`config.mk`:
```
export PLATFORM = asap7
export DESIGN_NAME = rotate_func
export DESIGN_NICKNAME = d
export VERILOG_FILES = /design/src/rtl/rotate_func.sv
export SDC_FILE = /design/constraint.sdc
export NUM_CORES = 2
export LEC_CHECK = 0
export BUFFER_PORTS_ARGS = -buffer_cell BUFx2_ASAP7_75t_R
export CORE_UTILIZATION = 63
export CORNER = BC
export DETAILED_ROUTE_END_ITERATION = 10
export PLACE_DENSITY = 0.81
export SETUP_SLACK_MARGIN = 5.0
export SLEW_MARGIN = 25
export SYNTH_ARGS = -nofsm -noshare
export SYNTH_HDL_FRONTEND = slang
export SYNTH_SLANG_ARGS = --single-unit
```
`constraint.sdc`:
```
# times in ps, capacitances in fF
create_clock -name clk -period 365 [get_ports clk]
set_input_delay 36.5 -clock clk [delete_from_list [all_inputs] [get_ports clk]]
set_output_delay 36.5 -clock clk [all_outputs]
set_load 0.5 [all_outputs]
```
`src/rtl/rotate_func.sv`:
```
// Rho rotation stage: buffers a 1600-bit state as 64 x 25-bit slices, then emits rotated slices.
// Latency 129 cycles start-to-done; no backpressure, the consumer takes one slice per cycle.
module rotate_func (
  input  logic        clk,
  input  logic        rst,
  input  logic        start,
  input  logic [24:0] line_in,
  output logic [6:0]  cnt_value,
  output logic        write_enable,
  output logic [24:0] write_value,
  output logic        donee
);

  typedef enum logic [1:0] {IDLE, LOAD, EMIT, DONE} state_t;

  state_t      state_q, state_d;
  logic [6:0]  cnt_q, cnt_d;
  logic [6:0]  cnt_inc;
  logic        load_en;
  logic [24:0] rot_slice;

  // Rotation offset of lane i = x + 5*y.
  function automatic logic [5:0] rot_amt(input int idx);
    logic [5:0] r;
    case (idx)
      0:  r = 6'd0;   1:  r = 6'd1;   2:  r = 6'd62;  3:  r = 6'd28;  4:  r = 6'd27;
      5:  r = 6'd36;  6:  r = 6'd44;  7:  r = 6'd6;   8:  r = 6'd55;  9:  r = 6'd20;
      10: r = 6'd3;   11: r = 6'd10;  12: r = 6'd43;  13: r = 6'd25;  14: r = 6'd39;
      15: r = 6'd41;  16: r = 6'd45;  17: r = 6'd15;  18: r = 6'd21;  19: r = 6'd8;
      20: r = 6'd18;  21: r = 6'd2;   22: r = 6'd61;  23: r = 6'd56;  24: r = 6'd14;
      default: r = 6'd0;
    endcase
    return r;
  endfunction

  assign cnt_inc = cnt_q + 7'd1;
  assign load_en = (state_q == LOAD);

  // Each lane holds one bit position across all 64 slices; the read index wraps mod 64.
  for (genvar i = 0; i < 25; i++) begin : g_lane
    logic [63:0] lane_q;
    logic [5:0]  rd_idx;

    always_ff @(posedge clk) begin
      if (load_en) lane_q[cnt_q[5:0]] <= line_in[i];
    end

    assign rd_idx       = cnt_q[5:0] - rot_amt(i);
    assign rot_slice[i] = lane_q[rd_idx];
  end

  always_ff @(posedge clk or posedge rst) begin
    if (rst) begin
      state_q <= IDLE;
      cnt_q   <= '0;
    end else begin
      state_q <= state_d;
      cnt_q   <= cnt_d;
    end
  end

  // Carry into bit 6 marks slice 63, so the counter never shows 64.
  always_comb begin
    state_d = state_q;
    cnt_d   = cnt_q;
    case (state_q)
      IDLE: begin
        cnt_d = '0;
        if (start) state_d = LOAD;
      end
      LOAD: begin
        if (cnt_inc[6]) begin
          state_d = EMIT;
          cnt_d   = '0;
        end else begin
          cnt_d = cnt_inc;
        end
      end
      EMIT: begin
        if (cnt_inc[6]) begin
          state_d = DONE;
          cnt_d   = '0;
        end else begin
          cnt_d = cnt_inc;
        end
      end
      DONE: begin
        state_d = IDLE;
        cnt_d   = '0;
      end
      default: begin
        state_d = IDLE;
        cnt_d   = '0;
      end
    endcase
  end

  always_comb begin
    cnt_value    = cnt_q;
    write_enable = (state_q == EMIT);
    donee        = (state_q == DONE);
    write_value  = write_enable ? rot_slice : '0;
  end

endmodule

```
==> metrics.md <==
| Metric | Value |
|---|---|
| Max FO, Critical Path | `58` |
| Slew headroom | `approximately a quarter` |
| First-pass GRT wire length | `around 44,000 um` |
| CP peak stage delay | `~54 ps` |
| Synth warn | `1` |
| Clock transition at path regs | `27 ps` |
| Mapped Avg Cell Area | `0.1251 um^2` |
| Crit Path Category | `reg -> out` |
| Hold Startpoint | `line_in[10]` |
| RSZ-0062 raised after global routing | `yes` |
| Dpl ws | `~1.2 ps` |
| WL M2 | `about 9300 um` |
| Cells after Synth | `about 8,800` |
| Vias | `just over 80,000` |
| Final Hold Vio Count | `0` |
| # setup viols final | `29` |
| Sequential element share of the synthesized area | `between 40 and 50%` |
| Most common cell after layout, fill and taps aside | `AO21x1` |
| Largest net degree at the start of global routing | `65` |
| Worst-Skew Late Latency | `approximately 95 ps` |
| RR Endpoint | `g_lane[1].lane_q[27]` |
| R2R cell count | `12` |
| Final Wtd Congestion | `approximately 0.62` |
| Nets | `about 8,700` |
| Total track usage | `roughly a fifth` |
| Finished layout cell area | `approximately 1200 um^2` |
| Die width | `between 40 and 50 um` |
| P per Cell Area | `roughly 33,000 nW/um^2` |
| CTS Buffer Depth | `3` |
| IO Pins | `62` |
| Fin crit share | `120.2%` |
| Worst clock skew | `15.10 ps` |
| Synth top area cells | `DFFHQNx1 42%, AO21x1 14%, NOR2x1 13%` |
| CP arrival | `between 400 and 500 ps` |
| Dpl cell area | `1097 um^2` |
| Combinational fraction of design power | `about half` |
| Worst-Margin Slew | `~240 ps` |
| Yosys cell types | `40` |
| DRC | `0` |
| Depth of the CTS H-tree | `3` |
| Core area | `around 1700 um^2` |
| Number of global-route vias before repair | `between 60,000 and 70,000` |
| Hold EP | `g_lane[10].lane_q[4]` |
| R2R Path Start | `cnt_value[1]` |
| Share of cells above drive strength 1 | `approximately 23%` |
| DP Wirelength | `a little under 20,000 um` |
| Port Buffer Count | `60` |
| Sequential share of power | `a little over a third` |
| CP endpoint kind | `primary output` |
| Initial DRC Count | `between 2,000 and 2,500` |
| Synth top area share | `a little over two fifths` |
| CTS Buf Count | `a little over 80` |
| Async set or reset register ratio after synthesis | `less than 1%` |
| Critical-path cell list | `BUFx3 > INVx6 > BUFx12f > OA211x2 > OR3x1 > OA211x2 > OR4x1 > AO32x2 > BUFx2` |
| Fin. max-slew vios | `0` |
| CTS sink cnt | `around 1,600` |
| Hold path depth | `2` |
| Router iterations before antenna repair | `4` |
| Most frequent cells in the layout | `1,770 x AO21x1, 1,600 x DFFHQNx1, 1,583 x NOR2x1` |
| Result of the run | `finished, violations left` |
| Initial core utilization | `between 60 and 70%` |
| Int Pwr | `between 20 and 25 mW` |
| Total Wirelength | `between 30,000 and 40,000 um` |
| Overall power | `between 30 and 40 mW` |
| Worst IR Drop VDD | `around 12,000 uV` |
| Switching portion of total power | `between 30 and 40%` |
| Violated checks | `negative setup slack` |
| Num rows | `approximately 150` |
| N_diodes | `0` |
| CTS Root Cell | `BUFx8` |
| Leakage dissipation | `767.3 nW` |
| Clock share of power | `12.9%` |
| Vias per Instance | `roughly 9.0` |
| Critical path's slowest cell | `OA211x2` |
| Die Ht | `around 44 um` |
| Sw Pwr | `~14 mW` |
| CTS tree | `built` |
| WL M3 | `between 10,000 and 15,000 um` |
| Worst setup SP type | `register` |
| FF-to-FF setup slack | `-2 ps` |
| Required @ worst endpoint | `around 330 ps` |
| Wire per inst | `between 3 and 4 um` |
| HP Class | `in -> reg` |
| DR WL M4 | `between 6000 and 7000 um` |
| Post-route ant nets | `0` |
| Final Worst Setup Slack | `-73.63 ps` |
| Worst-case hold slack | `approximately 2.4 ps` |
| Max Freq | `around 2.3 GHz` |
| Die area | `1917 um^2` |
| Synth Register Bits | `1,608` |
| GR Overflow Total | `0` |
| CP most frequent cell | `OA211x2` |
| Area growth syn-to-layout | `5.689%` |
| Ys flop type | `DFFHQNx1` |
| Max Used Layer | `M7` |
| Cell accounting for the most synthesized area | `DFFHQNx1` |
| Max Cap Viol | `0` |
| Post-Syn Area | `approximately 1100 um^2` |
| Crit path time final | `~440 ps` |
[routing by layer]
layer | track usage (%) | vias up
M1 | - | 28965
M2 | 43.43 | 43947
M3 | 38.07 | 7964
M4 | 7.883 | 981
M5 | 4.025 | 132
M6 | 0.06431 | 14
M7 | 0.2424 | -
[synth_stat cells (2+ instances only)]
cell and instances:
AO21x1 1772, DFFHQNx1 1600, NOR2x1 1586, BUFx2 795, NAND2x1 617, OA211x2 605, INVx1 546, OR3x1 255
OA21x2 199, AND2x2 180, AND3x1 148, OAI21x1 76, BUFx3 61, OR2x2 54, XNOR2x2 39, AO32x1 32
OA22x2 28, OR4x1 28, AO221x1 26, OAI22x1 25, AOI21x1 24, AND4x1 23, OA222x2 17, AO22x1 8
AO33x2 8, DFFASRHQNx1 8, AOI211x1 6, OA33x2 6, BUFx4f 5, OR5x1 5, AOI221x1 3, BUFx6f 3
NAND3x1 2
[flip-flops by register name, indices dropped and copies added, names as in the netlist]
name and count:
state_q 2, cnt_value 6, g_lane.lane_q 1600
[repair_timing]
item / 4_1_cts / 5_1_grt
resized for setup: 240 / 20
setup buffers: 82 / 11
pin swaps: 47 / 18
hold endpoints to repair: 83 / 53
cloned: 43 / 6
hold buffers: 15 / 3
endpoints found under the setup margin: 25 / 25
[metrics by stage]
step | util (%) | setup TNS (ps) | instances
final | 66.99 | -1501 | 9088
after global routing | 66.99 | -1620 | 9088
after CTS | 66.76 | -1308 | 9066
after detailed placement | 63.22 | 0 | 8780
after global placement | 63.19 | 0 | 8778
after floorplan | - | 0 | 8804
[how the worst max path moves through the flow]
stage / startpoint / to / slack [ps] / depth (start not counted)
after global placement: cnt_value[0] / write_value[8] / 4 / 8
final: cnt_value[0] / write_value[8] / -74 / 9
after floorplan: cnt_value[2] / write_value[20] / 83 / 8
after detailed placement: cnt_value[0] / write_value[8] / 1 / 8
after CTS: cnt_value[1] / write_value[7] / -58 / 12
after global routing: cnt_value[1] / write_value[21] / -73 / 11
[kinds of logic after synthesis]
group	count (synthesis)	synth area share, %
compound gates	2838	25.55
buf+inv	1410	8.017
simple gates	2899	23.15
xor+xnor	40	0.5831
other cells	2	0.007952
flops	1608	42.69
[critical path: cells and delay by family (launching register included)]
kind                   cells  cell delay (ps)
DFF                        1               50
and+or+nand+nor            2               48
buffers and inverters      4               68
AOI/OAI and AO/OA          3              112
[area by class of cell]
| class | instances | area [um^2] |
|---|---|---|
| fill | 8278 | 572.9 |
| multi-input combinational | 5777 | 544.2 |
| sequential | 1608 | 469.6 |
| timing repair buffer | 615 | 77.36 |
| clock buffer | 127 | 32.73 |
| inverter | 546 | 24.10 |
| tap | 386 | 11.26 |
| clock inverter | 19 | 3.033 |
| tie | 9 | 0.3937 |
| timing repair inverter | 1 | 0.05832 |
[power groups by stage]
stage	clock (mW)	combinational, mW	sequential [mW]
floorplan	0	15.2	14.1
finish	4.99	19.5	14.1
global route	5.12	19.9	14.2
CTS	4.94	18.9	14.1
global placement	0	17.5	14.3
detailed placement	0	17.6	14.3
Note: power is estimated with default switching activity, not from simulation.
